## src/rtl/mem_port_arbiter.sv

```systemverilog
// mem_port_arbiter: shares one 64-bit single-port memory between the fetch and
// load/store requesters. One transaction in flight (IDLE -> REQ -> RESP), data has
// fixed priority over fetch. Define MEM_ARB_STARVE_GUARD_EN to compile in a
// starvation guard that forces a fetch grant after STARVE_LIMIT lost IDLE cycles.
module mem_port_arbiter #(
    parameter int unsigned ADDR_W       = 64,
    parameter int unsigned STARVE_LIMIT = 8
) (
    input  logic              clock,
    input  logic              reset,
    input  logic              if_req_valid,
    output logic              if_req_ready,
    input  logic [ADDR_W-1:0] if_addr,
    output logic              if_resp_valid,
    output logic [31:0]       if_resp_inst,
    input  logic              d_req_valid,
    output logic              d_req_ready,
    input  logic              d_wen,
    input  logic [ADDR_W-1:0] d_addr,
    input  logic [63:0]       d_wdata,
    input  logic [7:0]        d_wmask,
    output logic              d_resp_valid,
    output logic [63:0]       d_resp_rdata,
    output logic              m_req_valid,
    input  logic              m_req_ready,
    output logic [ADDR_W-1:0] m_addr,
    output logic              m_wen,
    output logic [63:0]       m_wdata,
    output logic [7:0]        m_wmask,
    input  logic              m_resp_valid,
    input  logic [63:0]       m_resp_rdata,
    output logic              busy
);

    typedef enum logic [1:0] {StIdle, StReq, StResp} state_t;

    state_t            r_state;
    state_t            w_state_next;
    logic              r_owner;  // 0 = fetch, 1 = data
    logic [ADDR_W-1:0] r_addr;
    logic              r_wen;
    logic [63:0]       r_wdata;
    logic [7:0]        r_wmask;
    logic              r_if_resp_valid;
    logic [31:0]       r_if_resp_inst;
    logic              r_d_resp_valid;
    logic [63:0]       r_d_resp_rdata;
    logic              w_fetch_force;
    logic              w_if_hs;
    logic              w_d_hs;

`ifdef MEM_ARB_STARVE_GUARD_EN
    localparam int unsigned CntW = $clog2(STARVE_LIMIT + 2);

    logic [CntW-1:0] r_starve_cnt;

    assign w_fetch_force = (r_starve_cnt == CntW'(STARVE_LIMIT));

    // Count IDLE cycles in which a waiting fetch lost to data; saturate at the limit
    always_ff @(posedge clock) begin
        if (reset) begin
            r_starve_cnt <= '0;
        end else if (!if_req_valid || w_if_hs) begin
            r_starve_cnt <= '0;
        end else if (w_d_hs && (r_starve_cnt != CntW'(STARVE_LIMIT))) begin
            r_starve_cnt <= r_starve_cnt + CntW'(1);
        end
    end
`else
    assign w_fetch_force = 1'b0;
`endif

    // Grant only in IDLE: data first unless the starvation guard forces fetch
    always_comb begin
        d_req_ready  = 1'b0;
        if_req_ready = 1'b0;
        if (r_state == StIdle) begin
            if (w_fetch_force) begin
                if_req_ready = if_req_valid;
            end else begin
                d_req_ready  = d_req_valid;
                if_req_ready = if_req_valid & ~d_req_valid;
            end
        end
    end

    assign w_if_hs = if_req_valid & if_req_ready;
    assign w_d_hs  = d_req_valid & d_req_ready;

    // Next-state logic; memory handshakes outside their state are ignored
    always_comb begin
        w_state_next = r_state;
        unique case (r_state)
            StIdle:  if (w_if_hs || w_d_hs) w_state_next = StReq;
            StReq:   if (m_req_ready)       w_state_next = StResp;
            StResp:  if (m_resp_valid)      w_state_next = StIdle;
            default: w_state_next = StIdle;
        endcase
    end

    // State register
    always_ff @(posedge clock) begin
        if (reset) begin
            r_state <= StIdle;
        end else begin
            r_state <= w_state_next;
        end
    end

    // Latch the accepted request; fetch never writes
    always_ff @(posedge clock) begin
        if (reset) begin
            r_owner <= 1'b0;
            r_addr  <= '0;
            r_wen   <= 1'b0;
            r_wdata <= '0;
            r_wmask <= '0;
        end else if (w_d_hs) begin
            r_owner <= 1'b1;
            r_addr  <= d_addr;
            r_wen   <= d_wen;
            r_wdata <= d_wdata;
            r_wmask <= d_wmask;
        end else if (w_if_hs) begin
            r_owner <= 1'b0;
            r_addr  <= if_addr;
            r_wen   <= 1'b0;
            r_wdata <= '0;
            r_wmask <= '0;
        end
    end

    // Registered response: one-cycle pulse to the owner, non-owner data holds
    always_ff @(posedge clock) begin
        if (reset) begin
            r_if_resp_valid <= 1'b0;
            r_if_resp_inst  <= '0;
            r_d_resp_valid  <= 1'b0;
            r_d_resp_rdata  <= '0;
        end else begin
            r_if_resp_valid <= 1'b0;
            r_d_resp_valid  <= 1'b0;
            if ((r_state == StResp) && m_resp_valid) begin
                if (r_owner) begin
                    r_d_resp_valid <= 1'b1;
                    r_d_resp_rdata <= r_wen ? 64'd0 : m_resp_rdata;
                end else begin
                    r_if_resp_valid <= 1'b1;
                    r_if_resp_inst  <= r_addr[2] ? m_resp_rdata[63:32] : m_resp_rdata[31:0];
                end
            end
        end
    end

    assign m_req_valid   = (r_state == StReq);
    assign m_addr        = {r_addr[ADDR_W-1:3], 3'b000};
    assign m_wen         = r_wen;
    assign m_wdata       = r_wdata;
    assign m_wmask       = r_wmask;
    assign busy          = (r_state != StIdle);
    assign if_resp_valid = r_if_resp_valid;
    assign if_resp_inst  = r_if_resp_inst;
    assign d_resp_valid  = r_d_resp_valid;
    assign d_resp_rdata  = r_d_resp_rdata;

endmodule

```

## config.mk

```make
export PLATFORM = asap7
export DESIGN_NAME = mem_port_arbiter
export DESIGN_NICKNAME = d
export VERILOG_FILES = /design/src/rtl/mem_port_arbiter.sv
export SDC_FILE = /design/constraint.sdc
export NUM_CORES = 1
export LEC_CHECK = 0
export BUFFER_PORTS_ARGS = -buffer_cell BUFx2_ASAP7_75t_R
export CORE_UTILIZATION = 30
export CORNER = WC
export CTS_BUF_LIST = BUFx4_ASAP7_75t_R BUFx8_ASAP7_75t_R BUFx16f_ASAP7_75t_R
export CTS_CLUSTER_SIZE = 10
export DETAILED_ROUTE_END_ITERATION = 10
export MAX_ROUTING_LAYER = M5
export SYNTH_ARGS = -nofsm -noshare
export SYNTH_HDL_FRONTEND = slang
export SYNTH_SLANG_ARGS = --single-unit
export TNS_END_PERCENT = 5
```

## constraint.sdc

```tcl
# times in ps, capacitances in fF
create_clock -name clock -period 430 [get_ports clock]
set_input_delay 21.5 -clock clock [delete_from_list [all_inputs] [get_ports clock]]
set_output_delay 21.5 -clock clock [all_outputs]
set_load 1 [all_outputs]
```

## asap7_excerpts/config.mk

```make
# Some lines of asap7/config.mk
# A value set with ?= is a default, which the design's own settings replace.
export DONT_USE_CELLS          = *x1p*_ASAP7* *xp*_ASAP7*
export DONT_USE_CELLS          += SDF* ICG*
export IO_PLACER_H             ?= M4
export IO_PLACER_V             ?= M5
export MIN_ROUTING_LAYER       ?= M2
export MIN_CLK_ROUTING_LAYER   ?= M4
export MAX_ROUTING_LAYER       ?= M7
```

## asap7_excerpts/tech.lef

```lef
# Some lines of asap7/lef/asap7_tech_1x_201209.lef
LAYER M1
  TYPE ROUTING ;
  DIRECTION VERTICAL ;
  PITCH 0.036 ;
  WIDTH 0.018 ;
END M1
LAYER M2
  TYPE ROUTING ;
  DIRECTION HORIZONTAL ;
  WIDTH 0.018 ;
  PITCH 0.045 0.036 ;
END M2
LAYER M3
  TYPE ROUTING ;
  DIRECTION VERTICAL ;
  PITCH 0.036 ;
  WIDTH 0.018 ;
END M3
LAYER M4
  TYPE ROUTING ;
  DIRECTION HORIZONTAL ;
  PITCH 0.048 ;
  WIDTH 0.024 ;
END M4
LAYER M5
  TYPE ROUTING ;
  DIRECTION VERTICAL ;
  PITCH 0.048 ;
  WIDTH 0.024 ;
END M5
LAYER M6
  TYPE ROUTING ;
  DIRECTION HORIZONTAL ;
  PITCH 0.064 ;
  WIDTH 0.032 ;
END M6
LAYER M7
  TYPE ROUTING ;
  DIRECTION VERTICAL ;
  PITCH 0.064 ;
  WIDTH 0.032 ;
  TYPE ROUTING ;
  DIRECTION VERTICAL ;
END M7
# Some lines of asap7/lef/asap7sc7p5t_28_R_1x_220121a.lef
SITE asap7sc7p5t
  CLASS CORE ;
  SIZE 0.054 BY 0.270 ;
END asap7sc7p5t
```

## asap7_excerpts/setRC.tcl

```tcl
# Some lines of asap7/setRC.tcl
# kohm/um and fF/um, for estimates until the routed wires are extracted.
set_layer_rc -layer M2 -resistance 4.62311E-02 -capacitance 1.84542E-01
set_layer_rc -layer M3 -resistance 3.63251E-02 -capacitance 1.53955E-01
set_layer_rc -layer M4 -resistance 2.03083E-02 -capacitance 1.89434E-01
set_layer_rc -layer M5 -resistance 1.93005E-02 -capacitance 1.71593E-01
set_layer_rc -layer M6 -resistance 1.18619E-02 -capacitance 1.76146E-01
set_layer_rc -layer M7 -resistance 1.25311E-02 -capacitance 1.47030E-01
set_wire_rc -signal -resistance 3.23151E-02 -capacitance 1.73323E-01
set_wire_rc -clock -resistance 5.13971E-02 -capacitance 1.44549E-01
```

## asap7_excerpts/cells.lib

```liberty
/* Parts of the Liberty data used for synthesis and timing (excerpt, values as in the source). It
   holds, for a selection of cell families, the type with the most total area after synthesis. Some
   cells of the worst setup path after synthesis are included. Some of that path's arcs have their
   delay table, with only the index points near the path's slews and loads. Where several tables fit
   an arc's edges, the slowest sets its delay; tables that set no delay on this path are left out.
   The other tables are samples, cut to their first index points. All files have the units and
   conditions of the first. Other cells, attributes and tables are omitted. */
/* asap7/lib/NLDM/asap7sc7p5t_AO_RVT_SS_nldm_211120.lib.gz */
library (asap7sc7p5t_AO_RVT_SS_nldm_211120) {
  delay_model : table_lookup;
  capacitive_load_unit (1,ff);
  leakage_power_unit : "1pW";
  time_unit : "1ps";
  voltage_unit : "1V";
  nom_temperature : 100;
  nom_voltage : 0.63;
  operating_conditions (PVT_0P63V_100C) {
    process : 1;
    temperature : 100;
    voltage : 0.63;
  }
  cell (AOI221x1_ASAP7_75t_R) {
    area : 0.20412;
    leakage_power () {
      value : 1776.63;
    }
    pin (Y) {
      direction : output;
      function : "(!A1 * !B1 * !C) + (!A1 * !B2 * !C) + (!A2 * !B1 * !C) + (!A2 * !B2 * !C)";
    }
    pin (A1) {
      direction : input;
      capacitance : 0.820883;
      rise_capacitance : 0.808829;
      fall_capacitance : 0.820883;
    }
    pin (A2) {
      direction : input;
      capacitance : 0.775728;
      rise_capacitance : 0.771825;
      fall_capacitance : 0.775728;
    }
    pin (B1) {
      direction : input;
      capacitance : 0.822134;
      rise_capacitance : 0.813827;
      fall_capacitance : 0.822134;
    }
    pin (B2) {
      direction : input;
      capacitance : 0.782233;
      rise_capacitance : 0.77932;
      fall_capacitance : 0.782233;
    }
    pin (C) {
      direction : input;
      capacitance : 0.816621;
      rise_capacitance : 0.816621;
      fall_capacitance : 0.814927;
    }
  }
}
/* asap7/lib/NLDM/asap7sc7p5t_INVBUF_RVT_SS_nldm_220122.lib.gz */
library (asap7sc7p5t_INVBUF_RVT_SS_nldm_211120) {
  lu_table_template (delay_template_7x7_x1) {
    variable_1 : input_net_transition;
    variable_2 : total_output_net_capacitance;
  }
  cell (BUFx12f_ASAP7_75t_R) {
    area : 0.26244;
    pin (Y) {
      direction : output;
      function : "A";
      timing () {
        related_pin : "A";
        timing_sense : positive_unate;
        timing_type : combinational;
        cell_fall (delay_template_7x7_x1) {
          index_1 ("5, 10, 20, 40, 80");
          index_2 ("5.76, 11.52, 23.04");
          values ( \
            "23.6918, 27.183, 32.9669", \
            "25.4986, 28.969, 34.8363", \
            "29.0593, 32.5401, 38.3437", \
            "35.9052, 39.4659, 45.3064", \
            "45.8674, 49.6192, 55.7432" \
          );
        }
      }
    }
    pin (A) {
      direction : input;
      capacitance : 2.17579;
      rise_capacitance : 2.17579;
      fall_capacitance : 2.17482;
    }
  }
  cell (BUFx6f_ASAP7_75t_R) {
    area : 0.1458;
    pin (Y) {
      direction : output;
      function : "A";
      timing () {
        related_pin : "A";
        timing_sense : positive_unate;
        timing_type : combinational;
        cell_fall (delay_template_7x7_x1) {
          index_1 ("10, 20, 40");
          index_2 ("5.76, 11.52");
          values ( \
            "28.6431, 34.2268", \
            "32.1925, 37.8381", \
            "39.0962, 44.7122" \
          );
        }
      }
    }
    pin (A) {
      direction : input;
      capacitance : 1.11924;
      rise_capacitance : 1.11924;
      fall_capacitance : 1.11802;
    }
  }
  cell (INVx1_ASAP7_75t_R) {
    area : 0.04374;
    leakage_power () {
      value : 707.158;
    }
    pin (Y) {
      direction : output;
      function : "!A";
    }
    pin (A) {
      direction : input;
      capacitance : 0.578766;
      rise_capacitance : 0.578766;
      fall_capacitance : 0.578112;
    }
  }
}
/* asap7/lib/NLDM/asap7sc7p5t_OA_RVT_SS_nldm_211120.lib.gz */
library (asap7sc7p5t_OA_RVT_SS_nldm_211120) {
  lu_table_template (delay_template_7x7_x1) {
    variable_1 : input_net_transition;
    variable_2 : total_output_net_capacitance;
  }
  cell (OA211x2_ASAP7_75t_R) {
    area : 0.11664;
    pin (Y) {
      direction : output;
      function : "(A1 * B * C) + (A2 * B * C)";
      timing () {
        related_pin : "C";
        timing_sense : positive_unate;
        timing_type : combinational;
        when : "(A1 * A2 * B)";
        cell_fall (delay_template_7x7_x1) {
          index_1 ("20, 40");
          index_2 ("1.44, 2.88");
          values ( \
            "60.2558, 66.5479", \
            "67.6786, 73.9354" \
          );
        }
      }
    }
    pin (A1) {
      direction : input;
      capacitance : 0.452518;
      rise_capacitance : 0.450054;
      fall_capacitance : 0.452518;
    }
    pin (A2) {
      direction : input;
      capacitance : 0.481403;
      rise_capacitance : 0.481403;
      fall_capacitance : 0.480953;
    }
    pin (B) {
      direction : input;
      capacitance : 0.364942;
      rise_capacitance : 0.364942;
      fall_capacitance : 0.359935;
    }
    pin (C) {
      direction : input;
      capacitance : 0.375156;
      rise_capacitance : 0.375156;
      fall_capacitance : 0.368269;
    }
  }
  cell (OAI22x1_ASAP7_75t_R) {
    area : 0.1458;
    pin (Y) {
      direction : output;
      function : "(!A1 * !A2) + (!B1 * !B2)";
      timing () {
        related_pin : "B1";
        timing_sense : negative_unate;
        timing_type : combinational;
        when : "(A1 * A2 * !B2)";
        cell_rise (delay_template_7x7_x1) {
          index_1 ("10, 20");
          index_2 ("0.72, 1.44");
          values ( \
            "18.8834, 23.5137", \
            "21.4183, 26.0464" \
          );
        }
      }
    }
    pin (A1) {
      direction : input;
      capacitance : 0.986373;
      rise_capacitance : 0.978498;
      fall_capacitance : 0.986373;
    }
    pin (A2) {
      direction : input;
      capacitance : 1.12479;
      rise_capacitance : 1.12479;
      fall_capacitance : 1.12278;
    }
    pin (B1) {
      direction : input;
      capacitance : 0.900174;
      rise_capacitance : 0.900174;
      fall_capacitance : 0.897666;
    }
    pin (B2) {
      direction : input;
      capacitance : 1.03847;
      rise_capacitance : 1.03847;
      fall_capacitance : 1.02743;
    }
  }
}
/* asap7/lib/NLDM/asap7sc7p5t_SEQ_RVT_SS_nldm_220123.lib */
library (asap7sc7p5t_SEQ_RVT_SS_nldm_220123) {
  lu_table_template (delay_template_7x7) {
    variable_1 : input_net_transition;
    variable_2 : total_output_net_capacitance;
  }
  power_lut_template (passive_power_template_7x1) {
    variable_1 : input_transition_time;
  }
  cell (DFFHQNx1_ASAP7_75t_R) {
    area : 0.2916;
    leakage_power () {
      value : 3148.24;
    }
    pin (QN) {
      direction : output;
      function : "IQN";
      timing () {
        related_pin : "CLK";
        timing_sense : non_unate;
        timing_type : rising_edge;
        cell_fall (delay_template_7x7) {
          index_1 ("5, 10, 20");
          index_2 ("0.72, 1.44");
          values ( \
            "68.9433, 77.2515", \
            "70.7562, 79.0601", \
            "74.375, 82.6789" \
          );
        }
      }
    }
    pin (CLK) {
      direction : input;
      capacitance : 0.446638;
      rise_capacitance : 0.446567;
      fall_capacitance : 0.446638;
      internal_power () {
        when : "(!D * !QN)";
        fall_power (passive_power_template_7x1) {
          index_1 ("5, 10");
          values ( \
            "0.451302, 0.449199" \
          );
        }
      }
    }
    pin (D) {
      direction : input;
      capacitance : 0.524726;
      rise_capacitance : 0.524726;
      fall_capacitance : 0.518657;
    }
    ff (IQN,IQNN) {
      clocked_on : "CLK";
      next_state : "!D";
    }
  }
}
/* asap7/lib/NLDM/asap7sc7p5t_SIMPLE_RVT_SS_nldm_211120.lib.gz */
library (asap7sc7p5t_SIMPLE_RVT_SS_nldm_211120) {
  lu_table_template (delay_template_7x7_x1) {
    variable_1 : input_net_transition;
    variable_2 : total_output_net_capacitance;
  }
  cell (AND2x4_ASAP7_75t_R) {
    area : 0.1458;
    pin (Y) {
      direction : output;
      function : "(A * B)";
      timing () {
        related_pin : "B";
        timing_sense : positive_unate;
        timing_type : combinational;
        cell_rise (delay_template_7x7_x1) {
          index_1 ("20, 40");
          index_2 ("2.88, 5.76, 11.52");
          values ( \
            "31.7077, 37.3114, 47.2811", \
            "37.8685, 43.4613, 53.421" \
          );
        }
      }
    }
    pin (A) {
      direction : input;
      capacitance : 0.952813;
      rise_capacitance : 0.952813;
      fall_capacitance : 0.933266;
    }
    pin (B) {
      direction : input;
      capacitance : 0.914873;
      rise_capacitance : 0.914334;
      fall_capacitance : 0.914873;
    }
  }
}
```

# Yosys cells after proc, flatten, opt, wreduce, memory -nomap -nowiden
# Cells that the tools add are included.
# op_classes
div_mod_pow	0
n_bitwise	6
shifts	0
add_sub_neg	0
reduce_logical	9
multipliers	0
eq_ne	5
muxes	19
order_cmp	0
# op_table
cell	n
64-bit two-way mux	5
32-bit two-way mux	1
8-bit two-way mux	2
1-bit two-way mux	7
2-bit two-way mux	3
2-bit one-hot mux with 3 select lines	1
2-bit by 1-bit != test with 1-bit output (second input constant)	2
2-bit AND reduction	2
2-bit nonzero test	2
1-bit AND	3
1-bit NOT	3
3-bit AND reduction	1
2-bit by 1-bit == test with 1-bit output (second input constant)	1
2-bit == test (second input constant)	1
2-bit zero test	1
2-bit != test (second input constant)	1
2-bit OR reduction	1
1-bit logical AND	1
1-bit logical OR	1
# word_totals
latch_bits	0
regBits	238
memories	0
romBits	0
input_bits	271
out_inout_bits	239
word_cells	49
ram_bits	0

# Depth between registers and ports, before layout
# depth
word_depth	7
mapped_depth	7
mapped_depth_nobuf	4

# Worst setup path after synthesis
# No wires, ideal clock.
# synth_timing
kind	reg2reg
startpoint	reg r_state[0]
endpoint	reg r_wdata[54] (netlist: m_wdata[54])
path_buffers	4
setup_time_ps	27.8
path_stages_with_launch	8
path_slack_ps	79.0
required_time_ps	402.2
period_less_slack_ps	351.0
arrival_ps	323.2
path_cell_list	DFFHQNx1 BUFx6f OA211x2 BUFx6f BUFx12f BUFx12f OAI22x1 AND2x4
# synth_via
elab_chain_len	4
word_cells_on_any_way	7
cone_classes	mux (3); bitwise (2); reduce/logical (2)
# synth_rtl
element	line_no	source
from (decl)	37	state_t r_state;
from (signal assigned)	104	r_state <= StIdle;
from (signal assigned)	106	r_state <= w_state_next;
2-bit zero test *	77	if (r_state == StIdle) begin
1-bit two-way mux	77	
1-bit AND, on equally long branches	88, 87	
64-bit two-way mux or 2-bit nonzero test (tied branches)	-	
to (signal assigned)	122	r_wdata <= d_wdata;
to (decl)	42	logic [63:0] r_wdata;
# Mark *: on every way between the ends. The rest lies on a longest branch, timed or not.
# A chain may end at the register's enable or synchronous reset.

# Final worst setup path
# layout_timing
startpoint	reg r_state[1]
endpoint	out m_req_valid
# layout_via
elab_chain_len	1
# layout_rtl
element	line_no	source
2-bit by 1-bit == test with 1-bit output	155	assign m_req_valid = (r_state == StReq);
to (decl)	24	output logic m_req_valid,
# No other way between the ends.

# Cells and area after synthesis, for the excerpt's cell types
# synth_cell_usage
cell_type	n	area_um2
DFFHQNx1	236	68.818
INVx1	406	17.758
AOI221x1	60	12.247
OAI22x1	73	10.643
AND2x4	25	3.645
BUFx12f	7	1.837
BUFx6f	10	1.458
OA211x2	1	0.117
types not in the excerpt (22)	535	57.751
total	1353	174.275

# Worst setup path after synthesis, arc by arc
# No wires, ideal clock.
# synth_launch
kind	reg2reg
launch_clk_at_ps	0.0
# synth_path_arcs
cell_type	arc	edge_in_out	input_slew_ps	output_load_fF	arc_delay_ps	out_arrival_ps
DFFHQNx1	CLK -> QN	rise -> fall	0.0	1.12	71.7	71.7
BUFx6f	A -> Y	fall -> fall	35.8	7.54	39.4	111.1
OA211x2	C -> Y	fall -> fall	20.4	1.12	59.0	170.1
BUFx6f	A -> Y	fall -> fall	22.9	6.29	33.7	203.8
BUFx12f	A -> Y	fall -> fall	18.0	15.15	33.7	237.5
BUFx12f	A -> Y	fall -> fall	21.1	8.98	31.4	268.9
OAI22x1	B1 -> Y	fall -> rise	15.7	0.91	21.6	290.4
AND2x4	B -> Y	rise -> rise	38.3	0.52	32.8	323.2
# synth_capture
arrival_ps	323.2
required_time_ps	402.2
path_slack_ps	79.0

==> summary.md <==
| Metric | Value |
|---|---|
| Status | `finished with violations` |
| Failing checks | `hold timing` |
| Commonest non-fill, non-tap cells in the layout | `1,377 x BUFx2, 404 x INVx1, 234 x DFFHQNx1` |
| Total die area | `681 µm²` |
| Die span in x | `26.1 µm` |
| Final Non-Filler Cells | `2,827` |
| TritonCTS buffer count | `27` |
| Drt total wl | `5800 µm` |
| Starting Density | `30.5%` |
| Static Leak | `3.69 µW` |
| CP required | `409 ps` |
| R2R depth | `7` |
| M4 WL post-DR | `614 µm` |
| M2 WL | `1960 µm` |
| YS warnings | `1` |
| CTS tree | `built` |
| Max IR drop VDD | `0.00241 V` |
| Ports | `510` |
| Core Area | `571 µm²` |
| Measured slew at the worst slew-check pin | `224 ps` |
| Post-DP HPWL | `3540 µm` |
| Largest net degree at the start of global routing | `79` |
| Startpoint Class | `register` |
| WL M3 | `2870 µm` |
| Die height | `26.1 µm` |
| Sw Share | `26.8%` |
| Post-route ant nets | `0` |
| Slew HR | `29.9%` |
| Multi-input logic area | `73.1 µm²` |
| Register Area | `68.9 µm²` |
| Area growth from synthesis to layout | `61.1%` |
| First-pass GRT wire length | `7540 µm` |
| IO buf count | `502` |
| RSZ-0062 raised after global routing | `yes` |
| Kind of end point of the critical path | `output pin` |
| Worst-path maximum fanout | `34` |
| Hold Slack | `-0.906 ps` |
| Syn Inst Count | `1,353` |
| Final setup TNS | `0 ps` |
| Number of DRC markers in iteration 0 | `205` |
| CTS root buf | `BUFx8` |
| Drt drc | `0` |
| Fmax | `2350 MHz` |
| Longest Clk Path Bufs | `3` |
| P per Cell Area | `5500 nW/µm²` |
| Hold Fails Final Rpt | `1` |
| Netlist Area Pre-Place | `174 µm²` |
| Sequential share of power | `37.8%` |
| Vias per cell | `6.07` |
| Crit path DAT | `404 ps` |
| Placed instance area | `207 µm²` |
| Clock transition at path regs | `18 ps` |
| Final setup fails | `0` |
| Grt total ovfl | `0` |
| Fin crit period | `426 ps` |
| #FFs+latches synth | `236` |
| Diodes inserted | `0` |
| Register area share after synthesis | `39.5%` |
| Fill count | `2,401` |
| DR pass1 iterations | `4` |
| Commonest non-fill, non-tap cell in the layout | `BUFx2` |
| Total Power | `1540 µW` |
| Clock Power Share | `36.3%` |
| GPL Wtd Cong | `0.644` |
| Worst Hold Path Cells | `6` |
| Routed len/inst | `2.05 µm` |
| Max Cap Viol | `0` |
| Share of cells above drive strength 1 | `65.3%` |
| Unique cell type count in the Yosys netlist | `30` |
| P_sw | `414 µW` |
| Slew Limit Fails | `0` |
| # rows | `88` |
| Syn_area_per_cell | `0.129 µm²` |
| Skew-Pair Late Insertion Delay | `140 ps` |
| Finished layout cell area | `281 µm²` |
| Vias in the first global route | `14,600` |
| Hold Path Class | `in2reg` |
| H-tree Lvls | `1` |
| P_int | `1130 µW` |
| Fin crit share | `99.0%` |
| Kind of critical path | `reg2out` |
| Clk sinks | `236` |
| Vias | `17,100` |
| Final #Nets | `2,913` |
| Gr usage total | `11.2%` |
| Clock Skew | `15.5 ps` |
| Placed cells | `1,926` |
| Gate power share | `25.9%` |
-- worst paths after layout --
| path | startpoint | endpoint | slack [ps] |
|---|---|---|---|
| setup / recovery | r_state[1] | m_req_valid | 4 |
| hold / removal | d_addr[47] | r_addr[47] | -0.9 |
| setup reg to reg | r_state[1] | d_resp_rdata[47] | 5 |
| hold reg to reg | r_addr[19] | r_addr[19] | 91 |
-- registers in the layout, indices dropped and copies added, names as in the netlist --
signal	flops
d_resp_rdata	64
m_wdata	64
r_addr	62
if_resp_inst	32
m_wmask	8
r_state	2
d_resp_valid	1
if_resp_valid	1
m_wen	1
r_owner	1
-- what timing repair did --
action / CTS / global route
hold buffers: 396 / 459
cloned: 2 / 0
resized for setup: 13 / 12
hold endpoints to repair: 235 / 197
pin swaps: 1 / 1
setup buffers: 3 / 2
endpoints found under the setup margin: 3 / 108
-- critical path, cell delays in order (launching register included) --
cell,delay [ps]
DFFHQNx2,109
BUFx6f,57
AND2x2,52
BUFx2,35
-- power groups by stage --
stage	Sequential [µW]	Combinational (µW)	Clock, µW
finish	584	399	561
global route	584	417	587
CTS	583	336	569
detailed placement	596	288	0
global placement	596	288	0
floorplan	592	225	0
-- layer usage --
layer / track usage (%) / part of all wire [%]
M2: 18.0 / 34
M3: 17.4 / 50
M4: 3.02 / 11
M5: 3.39 / 6.1
M6: - / 0
M7: - / 0
-- cell type report --
| cell class | instances | share of cell area, % |
|---|---|---|
| Tie cell | 3 | 0.0467 |
| Clock buffer | 36 | 3.26 |
| Tap cell | 176 | 1.83 |
| Clock inverter | 2 | 0.0779 |
| Inverter | 407 | 6.37 |
| Multi-Input combinational cell | 546 | 26.0 |
| Sequential cell | 236 | 24.5 |
| Timing Repair Buffer | 1421 | 37.9 |
-- kinds of logic (layout without fill, tap and decap cells) --
group	Yosys count	after routing	synth area share (%)
AO/OA/AOI/OAI	363	363	31.7
buffers and inverters	570	1866	18.6
other	1	3	0.0251
AND/OR/NAND/NOR	183	183	10.2
flip-flops	236	236	39.5
-- synthesized netlist by cell type --
| master | count | area [µm²] |
|---|---|---|
| TIELOx1 | 1 | 0.0437 |
| DFFHQNx1 | 236 | 68.8 |
| BUFx2 | 119 | 8.68 |
| BUFx5 | 1 | 0.117 |
| NOR2x1 | 2 | 0.175 |
| AND3x1 | 4 | 0.350 |
| AND2x4 | 25 | 3.65 |
| OR4x1 | 1 | 0.102 |
| OR3x1 | 1 | 0.0875 |
| AOI211x1 | 33 | 5.77 |
| AND2x2 | 52 | 4.55 |
| OAI22x1 | 73 | 10.6 |
| AO21x1 | 2 | 0.175 |
| AO221x1 | 1 | 0.146 |
| BUFx4f | 7 | 0.816 |
| BUFx3 | 19 | 1.66 |
| AO22x1 | 4 | 0.525 |
| OA21x2 | 95 | 9.70 |
| OA211x2 | 1 | 0.117 |
| BUFx12f | 7 | 1.84 |
| BUFx6f | 10 | 1.46 |
| INVx2 | 1 | 0.0583 |
| AO22x2 | 60 | 8.75 |
| OA31x2 | 32 | 7.00 |
| AOI221x1 | 60 | 12.2 |
| NAND2x1 | 94 | 8.22 |
| AOI21x1 | 2 | 0.233 |
| AND4x1 | 3 | 0.306 |
| NAND3x2 | 1 | 0.292 |
| INVx1 | 406 | 17.8 |
-- metrics by stage --
stage | util [%] | worst slack [ps]
finish | 49.2 | 4.16
global route | 49.2 | -7.78
CTS | 43.1 | -16.3
detailed placement | 36.3 | 33.2
global placement | 36.3 | 34.6
floorplan | - | 79.0
Power figures use the tool's default switching activity.
